File: src/rtl/comparator_seq.sv
// comparator_seq: sequential MSB-first magnitude comparator.
// Walks two WIDTH-bit operands DIGIT bits per clock and stops at the first
// differing digit. Signed mode flips both sign bits at capture, so the
// unsigned digit walk yields two's-complement order.
//
// Handshake: start is sampled only while idle (busy=0). The accepting edge
// raises busy and clears gto/lto/eqo. The deciding edge drops busy and
// raises done for exactly one cycle. The result flags hold until the next
// accepted start.
module comparator_seq #(
  parameter int WIDTH = 16,
  parameter int DIGIT = 4
) (
  input  logic             clk,
  input  logic             rst_n,
  input  logic             start,
  input  logic             signed_mode,
  input  logic [WIDTH-1:0] num1,
  input  logic [WIDTH-1:0] num2,
  output logic             busy,
  output logic             done,
  output logic             gto,
  output logic             lto,
  output logic             eqo,
  output logic             dbg_state_o
);

  localparam int N  = WIDTH / DIGIT;
  localparam int CW = (N > 1) ? $clog2(N) : 1;
  localparam logic [WIDTH-1:0] MSB_MASK = {1'b1, {(WIDTH-1){1'b0}}};
  localparam logic [CW-1:0]    LAST_DIGIT = CW'(N - 1);

  typedef enum logic {
    S_IDLE    = 1'b0,
    S_COMPARE = 1'b1
  } state_e;

  state_e           state_q;
  logic [WIDTH-1:0] a_q, b_q;
  logic [CW-1:0]    cnt_q;
  logic             busy_q, done_q, gto_q, lto_q, eqo_q;

  // Current digit under test: the top DIGIT bits of each shift register.
  logic [DIGIT-1:0] a_top, b_top;
  assign a_top = a_q[WIDTH-1 -: DIGIT];
  assign b_top = b_q[WIDTH-1 -: DIGIT];

  // Control FSM with registered handshake and result flags.
  always_ff @(posedge clk) begin
    if (!rst_n) begin
      state_q <= S_IDLE;
      a_q     <= '0;
      b_q     <= '0;
      cnt_q   <= '0;
      busy_q  <= 1'b0;
      done_q  <= 1'b0;
      gto_q   <= 1'b0;
      lto_q   <= 1'b0;
      eqo_q   <= 1'b0;
    end else begin
      done_q <= 1'b0;
      case (state_q)
        S_IDLE: begin
          if (start) begin
            a_q     <= signed_mode ? (num1 ^ MSB_MASK) : num1;
            b_q     <= signed_mode ? (num2 ^ MSB_MASK) : num2;
            cnt_q   <= '0;
            gto_q   <= 1'b0;
            lto_q   <= 1'b0;
            eqo_q   <= 1'b0;
            busy_q  <= 1'b1;
            state_q <= S_COMPARE;
          end
        end
        S_COMPARE: begin
          if (a_top > b_top) begin
            gto_q   <= 1'b1;
            busy_q  <= 1'b0;
            done_q  <= 1'b1;
            state_q <= S_IDLE;
          end else if (a_top < b_top) begin
            lto_q   <= 1'b1;
            busy_q  <= 1'b0;
            done_q  <= 1'b1;
            state_q <= S_IDLE;
          end else if (cnt_q == LAST_DIGIT) begin
            eqo_q   <= 1'b1;
            busy_q  <= 1'b0;
            done_q  <= 1'b1;
            state_q <= S_IDLE;
          end else begin
            a_q   <= a_q << DIGIT;
            b_q   <= b_q << DIGIT;
            cnt_q <= cnt_q + CW'(1);
          end
        end
        default: state_q <= S_IDLE;
      endcase
    end
  end

  assign busy        = busy_q;
  assign done        = done_q;
  assign gto         = gto_q;
  assign lto         = lto_q;
  assign eqo         = eqo_q;
  assign dbg_state_o = state_q;

endmodule

File: config.mk
export PLATFORM = ihp-sg13g2
export DESIGN_NAME = comparator_seq
export DESIGN_NICKNAME = d
export VERILOG_FILES = /design/src/rtl/comparator_seq.sv
export SDC_FILE = /design/constraint.sdc
export NUM_CORES = 1
export LEC_CHECK = 0
export BUFFER_PORTS_ARGS = -buffer_cell sg13g2_buf_2
export CORE_MARGIN = 30
export CORE_UTILIZATION = 51
export CTS_CLUSTER_SIZE = 4
export DETAILED_ROUTE_END_ITERATION = 8
export HOLD_SLACK_MARGIN = 0.08
export PLACE_DENSITY_LB_ADDON = 0.08
export SLEW_MARGIN = 20
export SYNTH_ARGS = -nofsm -noshare
export SYNTH_HDL_FRONTEND = slang
export SYNTH_SLANG_ARGS = --single-unit
File: constraint.sdc
create_clock -name clk -period 1.2 [get_ports clk]
set_clock_uncertainty 0.2 [all_clocks]
set_input_delay 0 -clock clk [delete_from_list [all_inputs] [get_ports clk]]
set_output_delay 0 -clock clk [all_outputs]
set_load 0.01 [all_outputs]
==> results of run 1 <==
==> path summary, 6_finish.rpt <==
path                                            from             endpoint  depth (start not counted)
worst max-delay path            a_q[12]$_SDFFE_PN0P_  b_q[5]$_SDFFE_PN0P_                          5
worst min-delay path                eqo$_SDFFE_PN0P_     eqo$_SDFFE_PN0P_                          2
worst max register to register  a_q[12]$_SDFFE_PN0P_  b_q[5]$_SDFFE_PN0P_                          5
worst min register to register      eqo$_SDFFE_PN0P_     eqo$_SDFFE_PN0P_                          2
==> kinds of logic (layout without fill, tap and decap cells) <==
kind of cell	Yosys count	count (layout)	synth area share, %
muxes	24	24	10.9
buffers and inverters	21	132	5.85
DFF	40	40	47.9
xor gates and xnor gates	6	6	2.13
AOI/OAI and AO/OA	46	46	10.8
other	1	40	0.177
and+or+nand+nor	113	113	22.3
==> area by class of cell <==
class | count | area [sq um] | share of cell area, %
multi-input combinational | 189 | 1890 | 33.7
clock buffer | 9 | 131 | 2.32
tie | 40 | 290 | 5.17
inverter | 4 | 21.8 | 0.387
sequential | 40 | 1970 | 35.0
timing repair buffer | 119 | 1320 | 23.4
==> sequential cells by signal (all words and copies together) (netlist names) <==
name         flops
done             1
gto              1
a_q             16
cnt_q            2
b_q             16
eqo              1
busy             1
dbg_state_o      1
lto              1
==> routing by layer <==
| metal | routed length, um | GRT usage (%) | vias up |
|---|---|---|---|
| Metal5 | 0 | 0 | - |
| Metal1 | - | - | 1126 |
| Metal4 | 260 | 0 | 0 |
| Metal3 | 3510 | 7.92 | 32 |
| Metal2 | 4800 | 14.2 | 908 |
==> layout by cell type (no fill, tap or decap), types with 4 or more instances in the layout <==
| cell | n |
|---|---|
| inv_1 | 4 |
| nor2b_1 | 4 |
| dfrbpq_1 | 36 |
| mux2_2 | 7 |
| dfrbpq_2 | 4 |
| buf_1 | 36 |
| mux2_1 | 17 |
| xnor2_1 | 4 |
| and2_1 | 25 |
| buf_2 | 44 |
| tiehi | 40 |
| dlygate4sd3_1 | 35 |
| buf_4 | 10 |
| o21ai_1 | 6 |
| nand2_1 | 68 |
| a21oi_1 | 35 |
==> where the power goes <==
group / internal, mW / switching [mW]
combinational: 0.355 / 0.279
sequential: 1.97 / 0.0430
clock: 0.275 / 0.283
total: 2.60 / 0.604
==> cell usage after synthesis (all sizes together) <==
library cell and count:
xnor2 4, and2 25, a221oi 2, a21oi 36, mux2 24, dfrbpq 40, or2 1, and3 1
nor4 1, buf 17, a21o 2, nand3 3, o21ai 6, xor2 2, inv 4, nand2 69
and4 1, tiehi 1, nand2b 3, nor2 3, nand4 2, nor2b 4
==> repair_timing <==
action	4_1_cts	5_1_grt
setup buffers	4	1
pin swaps	3	5
endpoints found under the setup margin	33	38
gates cloned	0	0
endpoints found under the hold margin	39	0
hold buffers	35	0
gates resized for setup	5	5
==> stage by stage <==
stage	power, mW	cell area, sq um	worst slack [ns]	hold WS (ns)
after global placement	2.55	4850	-0.0190	-0.0282
final	3.20	5620	-0.0466	0.101
after CTS	3.20	5590	-0.0521	0.102
after detailed placement	2.56	4850	-0.0430	-0.0248
after global routing	3.32	5620	-0.118	0.105
after floorplan	2.41	4380	0.00406	-0.0945
==> worst max-delay path: stages (launching register included) <==
cell and delay, ns:
dfrbpq_2 0.20, xnor2_1 0.10, and4_2 0.22, a21oi_2 0.14, buf_8 0.13, mux2_1 0.14
==> metrics, run 1 <==
status complete, but fails checks; Clock Latency Late Sink 0.22 ns; Layout Cells excl Fill 401; Die Y 150 um; Avg Cell Area, Syn 16.3 sq um; Total GRT Usage 5.36%; largest cells by area after synthesis dfrbpq_1 48%, nand2_1 12%, a21oi_1 7.8%, mux2_1 7.5%, and2_1 5.5%; Mapped Area 4090 sq um; largest net degree at the start of global routing 9; layout cell share with drive strength beyond 1 18.0%; root buffer cell buf_4; Fin. Hold Viols 0; Die W 150 um; startpoint types register; register bit total from synthesis 40; unrepaired setup endpoints after global routing yes; drt wl/cell 21.4 um; post-route clock period utilization 104%; Synth warnings 1; port buffer count 41; DRT Pass-1 Iters 4; Num Clock Sinks 40; max-slew violations 0; max-fanout violation count 0; CP max FO 8; via/cell ratio 5.15; H-tree depth 3; clk slew on worst S/H paths 0.04 ns; Worst Hold Class reg -> reg; worst slew pin tran 0.192 ns; placed insts 353; minimum clock period 1.25 ns; Detail Route Antenna Nets 0; Power Dens Cells 570 nW/um^2; sequential cell area fraction in the yosys report 47.9%; Core Area 7760 sq um; WS Path Type reg -> reg; Detailed Route WL 8.57 mm; area delta synth->final 37.3%; CTS Buf Count 9; Worst VDD drop 4.69 mV; post-layout util 72.4%; Initial Util 52.7%; failing checks setup timing; tap cells 0; worst endpoint data arrival time 1.15 ns; initial antenna violation count 0; via count 2066; number of global-route vias before repair 2103; setup slack, reg-to-reg -0.05 ns; # setup viols final 24; Iter 0 DRT Violations 132; post-synth top area cell dfrbpq_1; diodes inserted 0; Unique masters post-synth 27; I/O Pins 42; Req. time, crit path 1.10 ns; Layout Nets 439; Pleak 173 nW; RePlAce Congestion 0.493; Final WS setup -0.0466 ns; final setup TNS -0.851 ns; Clock Tree Buf Depth 2; full die area 22400 sq um; Residual DRC 0; first-pass GRT wire length 13.3 mm; Max Freq 0.802 GHz; total global routing overflow 0; Filler cells 368; Synth top area share 47.9%; DP Wirelength 6.39 mm; Slew Limit Headroom 92.3%; Syn Inst Count 251; crit end category register; Max Cap Viol 0; row cnt 23; CTS tree built
(Power assumes the default switching activity.)
==> inputs of run 2 (changes only) <==
--- a/config.mk
+++ b/config.mk
@@ -7,2 +7,3 @@
 export LEC_CHECK = 0
+export ABC_AREA = 1
 export BUFFER_PORTS_ARGS = -buffer_cell sg13g2_buf_2
==> constraint.sdc (replaced) <==
create_clock -name clk -period 1.2 [get_ports clk]
set_clock_uncertainty 0.2 [all_clocks]
set_input_delay 0.06 -clock clk [delete_from_list [all_inputs] [get_ports clk]]
set_output_delay 0.06 -clock clk [all_outputs]
set_load 0.01 [all_outputs]
==> metrics, run 2 <==
status complete, but fails checks (unchanged); failing checks setup timing (unchanged); most common library cells after synthesis 70 x nand2_1, 46 x nor2b_1, 40 x dfrbpq_1 (was 69 x nand2_1, 40 x dfrbpq_1, 35 x a21oi_1); Req. time, crit path 1.10 ns (about the same); layout cell share with drive strength beyond 1 25.8% (was 18.0%); port buffer count 41 (unchanged); Detailed Route WL 9.54 mm (was 8.57 mm); Final WS setup -0.187 ns (was -0.0466 ns); area delta synth->final 49.2% (was 37.3%); largest cells by area after synthesis dfrbpq_1 46%, nand2_1 12%, nor2b_1 9.9%, a21oi_1 8.0%, nand3_1 7.7% (was dfrbpq_1 48%, nand2_1 12%, a21oi_1 7.8%, mux2_1 7.5%, and2_1 5.5%); minimum clock period 1.39 ns (was 1.25 ns); Num Clock Sinks 40 (unchanged); Power Dens Cells 546 nW/um^2 (was 570 nW/um^2); most frequent cells in the layout 50 x buf_2, 46 x buf_1, 44 x nand2_1, 44 x nor2b_1, 40 x tiehi (was 68 x nand2_1, 44 x buf_2, 40 x tiehi); post-layout util 80.2% (was 72.4%); largest net degree at the start of global routing 9 (unchanged); total power 3.43 mW (was 3.20 mW); Syn Inst Count 311 (was 251); Filler cells 326 (was 368); sequential cell area fraction in the yosys report 46.5% (was 47.9%); max-slew violations 0 (unchanged); Synth top area share 46.5% (was 47.9%); Residual DRC 0 (unchanged); Fin. Hold Viols 0 (unchanged); Post-synth top flop dfrbpq_1 (unchanged); mux contribution to synthesized area 0% (was 10.9%); final setup TNS -4.90 ns (was -0.851 ns); Layout Cells excl Fill 485 (was 401); Detail Route Antenna Nets 0 (unchanged); startpoint types register (unchanged); first-pass GRT wire length 15.1 mm (was 13.3 mm); Die Y 151 um (was 150 um); tap cells 0 (unchanged); CP max FO 8 (unchanged); area fraction in compound gates after synthesis 9.38% (was 10.8%); Die W 151 um (was 150 um); DP Wirelength 6.76 mm (was 6.39 mm); Simple-Gate Fraction of Synth Area 33.9% (was 22.3%); Clock Tree Buf Depth 2 (unchanged); worst slew pin tran 0.191 ns (was 0.192 ns); Largest regs a_q: 16 flops, b_q: 16 flops, cnt_q: 2 flops (unchanged); xor/xnor share of the synthesized area 1.38% (was 2.13%); Worst VDD drop 4.27 mV (was 4.69 mV); Pleak 149 nW (was 173 nW); CTS Buf Count 9 (unchanged); Mapped Area 4210 sq um (was 4090 sq um); final instance area 6290 sq um (was 5620 sq um); total global routing overflow 0 (unchanged); Slew Limit Headroom 92.4% (was 92.3%); Max Freq 0.721 GHz (was 0.802 GHz); register bit total from synthesis 40 (unchanged); full die area 22800 sq um (was 22400 sq um); post-synth top area cell dfrbpq_1 (unchanged); drt wl/cell 19.7 um (was 21.4 um); crit end category register (unchanged); CTS tree built (unchanged); diodes inserted 0 (unchanged); Unique masters post-synth 23 (was 27); Worst Hold Class reg -> reg (unchanged); most common cell after layout, fill and taps aside buf_2 (was nand2_1); placed insts 419 (was 353); Placed Area 5120 sq um (was 4850 sq um); RePlAce Congestion 0.505 (was 0.493); Max Cap Viol 0 (unchanged); post-route clock period utilization 116% (was 104%); unrepaired setup endpoints after global routing yes (unchanged); root buffer cell buf_4 (unchanged); Initial Util 53.7% (was 52.7%); I/O Pins 42 (unchanged); via/cell ratio 4.93 (was 5.15); row cnt 23 (unchanged); H-tree depth 3 (unchanged); # setup viols final 35 (was 24); initial antenna violation count 0 (unchanged); number of global-route vias before repair 2495 (was 2103); Synth warnings 1 (unchanged); clk slew on worst S/H paths 0.05 ns (was 0.04 ns); max-fanout violation count 0 (unchanged); Avg Cell Area, Syn 13.6 sq um (was 16.3 sq um); via count 2393 (was 2066); worst endpoint data arrival time 1.29 ns (was 1.15 ns); most frequent cell after synthesis nand2_1 (unchanged); DRT Pass-1 Iters 4 (unchanged); hold_ws 0.0847 ns (was 0.101 ns); Iter 0 DRT Violations 113 (was 132); Core Area 7850 sq um (was 7760 sq um); worst slack, placed -0.130 ns (was -0.0430 ns); Layout Nets 517 (was 439); WS Path Type reg -> reg (unchanged); Clock Latency Late Sink 0.22 ns (about the same); Total GRT Usage 5.93% (was 5.36%); largest family of logic cells by synthesized area simple AND/OR/NAND/NOR gates (unchanged)
==> run 2: cell types whose count changed after synthesis, moves of 4 or more <==
cell     delta
nor2_1      +7
inv_1      +25
mux2_1     -17
nand3_1    +33
buf_2       +4
and2_1     -24
mux2_2      -7
nor2b_1    +42
==> run 2: power by group <==
part | internal [mW] | total [mW] | switching, mW
clock network | 0.331 | 0.648 | 0.316
registers | 1.96 | 2.01 | 0.0494
logic | 0.414 | 0.778 | 0.364
total | 2.70 | 3.43 | 0.730
==> run 2: cells by family (layout without fill, tap and decap cells) <==
group | Yosys count | after routing
flops | 40 | 40
other cells | 1 | 40
simple gates | 172 | 172
buf+inv | 51 | 186
compound gates | 43 | 43
xor+xnor | 4 | 4
==> run 2: path summary, 6_finish.rpt <==
path / start / to / slack [ns] / depth (start not counted)
max reg2reg: b_q[12]$_SDFFE_PN0P_ / a_q[14]$_SDFFE_PN0P_ / -0.19 / 11
min reg2reg: lto$_SDFFE_PN0P_ / lto$_SDFFE_PN0P_ / 0.08 / 2
max: b_q[12]$_SDFFE_PN0P_ / a_q[14]$_SDFFE_PN0P_ / -0.19 / 11
min: lto$_SDFFE_PN0P_ / lto$_SDFFE_PN0P_ / 0.08 / 2
==> run 2: cell type report <==
cell class / instances / area [sq um] / share of cell area, %
Sequential cell: 40 / 1970 / 31.3
Tie cell: 40 / 290 / 4.62
Multi-Input combinational cell: 219 / 2020 / 32.1
Clock buffer: 15 / 174 / 2.77
Timing Repair Buffer: 139 / 1650 / 26.2
Inverter: 32 / 187 / 2.97
==> run 2: metal layers <==
layer	wire (um)	GRT usage, %
Metal2	5650	16.4
Metal3	3610	8.28
Metal4	278	0
Metal5	0	0
==> run 2: what timing repair did <==
item | 4_1_cts | 5_1_grt
hold endpoints to repair | 39 | 5
endpoints found under the setup margin | 33 | 38
setup buffers | 17 | 4
resized for setup | 29 | 33
pin swaps | 8 | 13
hold buffers | 34 | 1
==> run 2: worst max-delay path, stage by stage (launching register included) <==
cell	delay, ns
dfrbpq_1	0.20
inv_1	0.06
nor2_2	0.04
nor2_2	0.06
nand2_2	0.05
nor2_2	0.08
nand3_1	0.13
buf_1	0.11
nand2_2	0.08
buf_8	0.11
nand2_2	0.05
nor2b_2	0.09
==> inputs of run 3 (changes only) <==
- CORE_UTILIZATION: 51 -> 57
- clock period: 1.2 -> 1.4 ns (I/O delays scaled with it)
==> metrics, run 3 (synthesis results as in run 2) <==
status finished, final reports clean (was complete, but fails checks); hold endpoint lto$_SDFFE_PN0P_ (unchanged); Metal3 wire len 3.53 mm (was 3.61 mm); worst endpoint data arrival time 1.28 ns (was 1.29 ns); diodes inserted 0 (unchanged); first-pass GRT wire length 14.5 mm (was 15.1 mm); worst slew pin tran 0.178 ns (was 0.191 ns); unrepaired setup endpoints after global routing yes (unchanged); root buffer cell buf_4 (unchanged); initial antenna violation count 0 (unchanged); reg2reg end a_q[1]$_SDFFE_PN0P_ (was a_q[14]$_SDFFE_PN0P_); DRT Pass-1 Iters 4 (unchanged); area delta synth->final 37.2% (was 49.2%); Worst Min Path Start lto$_SDFFE_PN0P_ (unchanged); Storage cell area 1970 sq um (about the same); Detail Route Antenna Nets 0 (unchanged); Req. time, crit path 1.30 ns (was 1.10 ns); setup slack, reg-to-reg 0.02 ns (was -0.19 ns); RePlAce Congestion 0.504 (was 0.505); via/cell ratio 5.16 (was 4.93); H-tree depth 3 (unchanged); Total GRT Usage 6.02% (was 5.93%); drt wl/cell 20.5 um (was 19.7 um); Top delay family on crit path simple AND/OR/NAND/NOR gates (unchanged); Slew Limit Headroom 92.9% (was 92.4%); WL Metal2 5.34 mm (was 5.65 mm); max-slew violations 0 (unchanged); hold_ws 0.0885 ns (was 0.0847 ns); Die W 146 um (was 151 um); Layout Nets 492 (was 517); CP max FO 8 (unchanged); I/O Pins 42 (unchanged); most frequent cells in the layout 69 x nand2_1, 46 x nor2b_1, 45 x buf_2 (was 50 x buf_2, 46 x buf_1, 44 x nand2_1, 44 x nor2b_1, 40 x tiehi); number of global-route vias before repair 2344 (was 2495); Layout Cells excl Fill 454 (was 485); total global routing overflow 0 (unchanged); # setup viols final 0 (was 35); worst path buffer plus inverter count 4 (was 3); full die area 21300 sq um (was 22800 sq um); Metal4 wire length 450 um (was 278 um); crit end category register (unchanged); CTS Buf Count 9 (unchanged); WHS Path Cells 2 (unchanged); Power Dens Cells 480 nW/um^2 (was 546 nW/um^2); max-fanout violation count 0 (unchanged); port buffer count 41 (unchanged); clk slew on worst S/H paths 0.05 ns (about the same); CTS tree built (unchanged); via count 2342 (was 2393); row cnt 22 (was 23); Die Y 146 um (was 151 um); Residual DRC 0 (unchanged); Iter 0 DRT Violations 169 (was 113); crit-path max cell delay 0.21 ns (was 0.20 ns); Clock Latency Late Sink 0.23 ns (was 0.22 ns); layout cell share with drive strength beyond 1 17.6% (was 25.8%); Cell Chain, Critical Path inv_4 -> nand2_2 -> inv_2 -> nor2_2 -> nand2_2 -> nor2_2 -> nand3_1 -> buf_4 -> buf_2 -> nand3_1 -> a21oi_1 (was inv_1 -> nor2_2 -> nor2_2 -> nand2_2 -> nor2_2 -> nand3_1 -> buf_1 -> nand2_2 -> buf_8 -> nand2_2 -> nor2b_2); Detailed Route WL 9.32 mm (was 9.54 mm); tap cells 0 (unchanged); Filler cells 302 (was 326); Fin. Hold Viols 0 (unchanged); Register-to-Register Path Depth 11 (unchanged); Clock Tree Buf Depth 2 (unchanged); Worst Hold Class reg -> reg (unchanged); Max Freq 0.722 GHz (was 0.721 GHz); origin of the critical flop-to-flop path a_q[13]$_SDFFE_PN0P_ (was b_q[12]$_SDFFE_PN0P_); Num Clock Sinks 40 (unchanged); post-route clock period utilization 98.9% (was 116%); WS Path Type reg -> reg (unchanged); placed insts 404 (was 419); most common cell after layout, fill and taps aside nand2_1 (was buf_2); minimum clock period 1.38 ns (was 1.39 ns); Max Cap Viol 0 (unchanged); Core Area 7110 sq um (was 7850 sq um); DP Wirelength 6.53 mm (was 6.76 mm); Worst VDD drop 4.28 mV (was 4.27 mV); Largest regs a_q: 16 flops, b_q: 16 flops, cnt_q: 2 flops (unchanged); Max Used Layer Metal4 (unchanged); largest net degree at the start of global routing 9 (unchanged); area of the multi-input gates 1900 sq um (was 2020 sq um); Initial Util 59.3% (was 53.7%); startpoint types register (unchanged); Slowest cell on crit path dfrbpq_2 (was dfrbpq_1); Pleak 126 nW (was 149 nW)
==> run 3: cell types whose count changed in the layout (fill, tap and decap cells not counted), moves of 4 or more <==
cell,before,now
nor2_2,10,6
nor2_1,3,7
buf_2,50,45
nand2_2,28,3
buf_8,11,3
buf_1,46,27
nand2_1,44,69
==> run 3: worst max path at each step <==
stage | start | endpoint | slack, ns | depth (start not counted)
finish | a_q[13]$_SDFFE_PN0P_ | a_q[1]$_SDFFE_PN0P_ | 0.02 | 11
global route | a_q[13]$_SDFFE_PN0P_ | a_q[10]$_SDFFE_PN0P_ | -0.07 | 12
CTS | a_q[13]$_SDFFE_PN0P_ | b_q[4]$_SDFFE_PN0P_ | 0.02 | 12
detailed placement | a_q[14]$_SDFFE_PN0P_ | a_q[1]$_SDFFE_PN0P_ | -0.02 | 8
global placement | b_q[12]$_SDFFE_PN0P_ | a_q[1]$_SDFFE_PN0P_ | 0.06 | 10
floorplan | b_q[15]$_SDFFE_PN0P_ | a_q[15]$_SDFFE_PN0P_ | 0.18 | 9
==> run 3: power breakdown <==
| group | switching [mW] | internal (mW) | total [mW] |
|---|---|---|---|
| logic | 0.267 | 0.280 | 0.547 |
| clock network | 0.264 | 0.236 | 0.500 |
| registers | 0.0467 | 1.68 | 1.73 |
==> run 3: per-stage QoR <==
step                      cell area, sq um  total power [mW]  TNS [ns]  setup slack, ns  util (%)
after CTS                             5660              2.74         0           0.0235      79.7
after global placement                4940              2.17         0           0.0582      69.5
after floorplan                       4500              2.05         0            0.180         -
after global routing                  5780              2.90     -1.54          -0.0750      81.4
after detailed placement              4940              2.18   -0.0296          -0.0233      69.5
final                                 5780              2.77         0           0.0158      81.4
==> run 3: layer usage <==
metal	global-route usage (%)	up-vias
Metal3	8.39	75
Metal5	0	-
Metal1	-	1259
Metal4	0.168	0
Metal2	16.5	1008
==> run 3: timing repair <==
| item | in CTS | in global routing |
|---|---|---|
| endpoints found under the setup margin | 28 | 32 |
| endpoints found under the hold margin | 39 | 0 |
| gates resized for setup | 3 | 22 |
| pin swaps | 0 | 3 |
| setup buffers | 0 | 5 |
| hold buffers | 36 | 0 |
==> run 3: layout make-up <==
cell class	instances	share of cell area (%)
Multi-Input combinational cell	219	32.8
Clock buffer	9	2.26
Sequential cell	40	34.1
Tie cell	40	5.02
Timing Repair Buffer	114	22.6
Inverter	32	3.23
==> run 3: tightest hold or removal path, cell delays in order (launching register included) <==
cell      delay (ns)
dfrbpq_1        0.18
a21oi_1         0.05
nor2_1          0.03
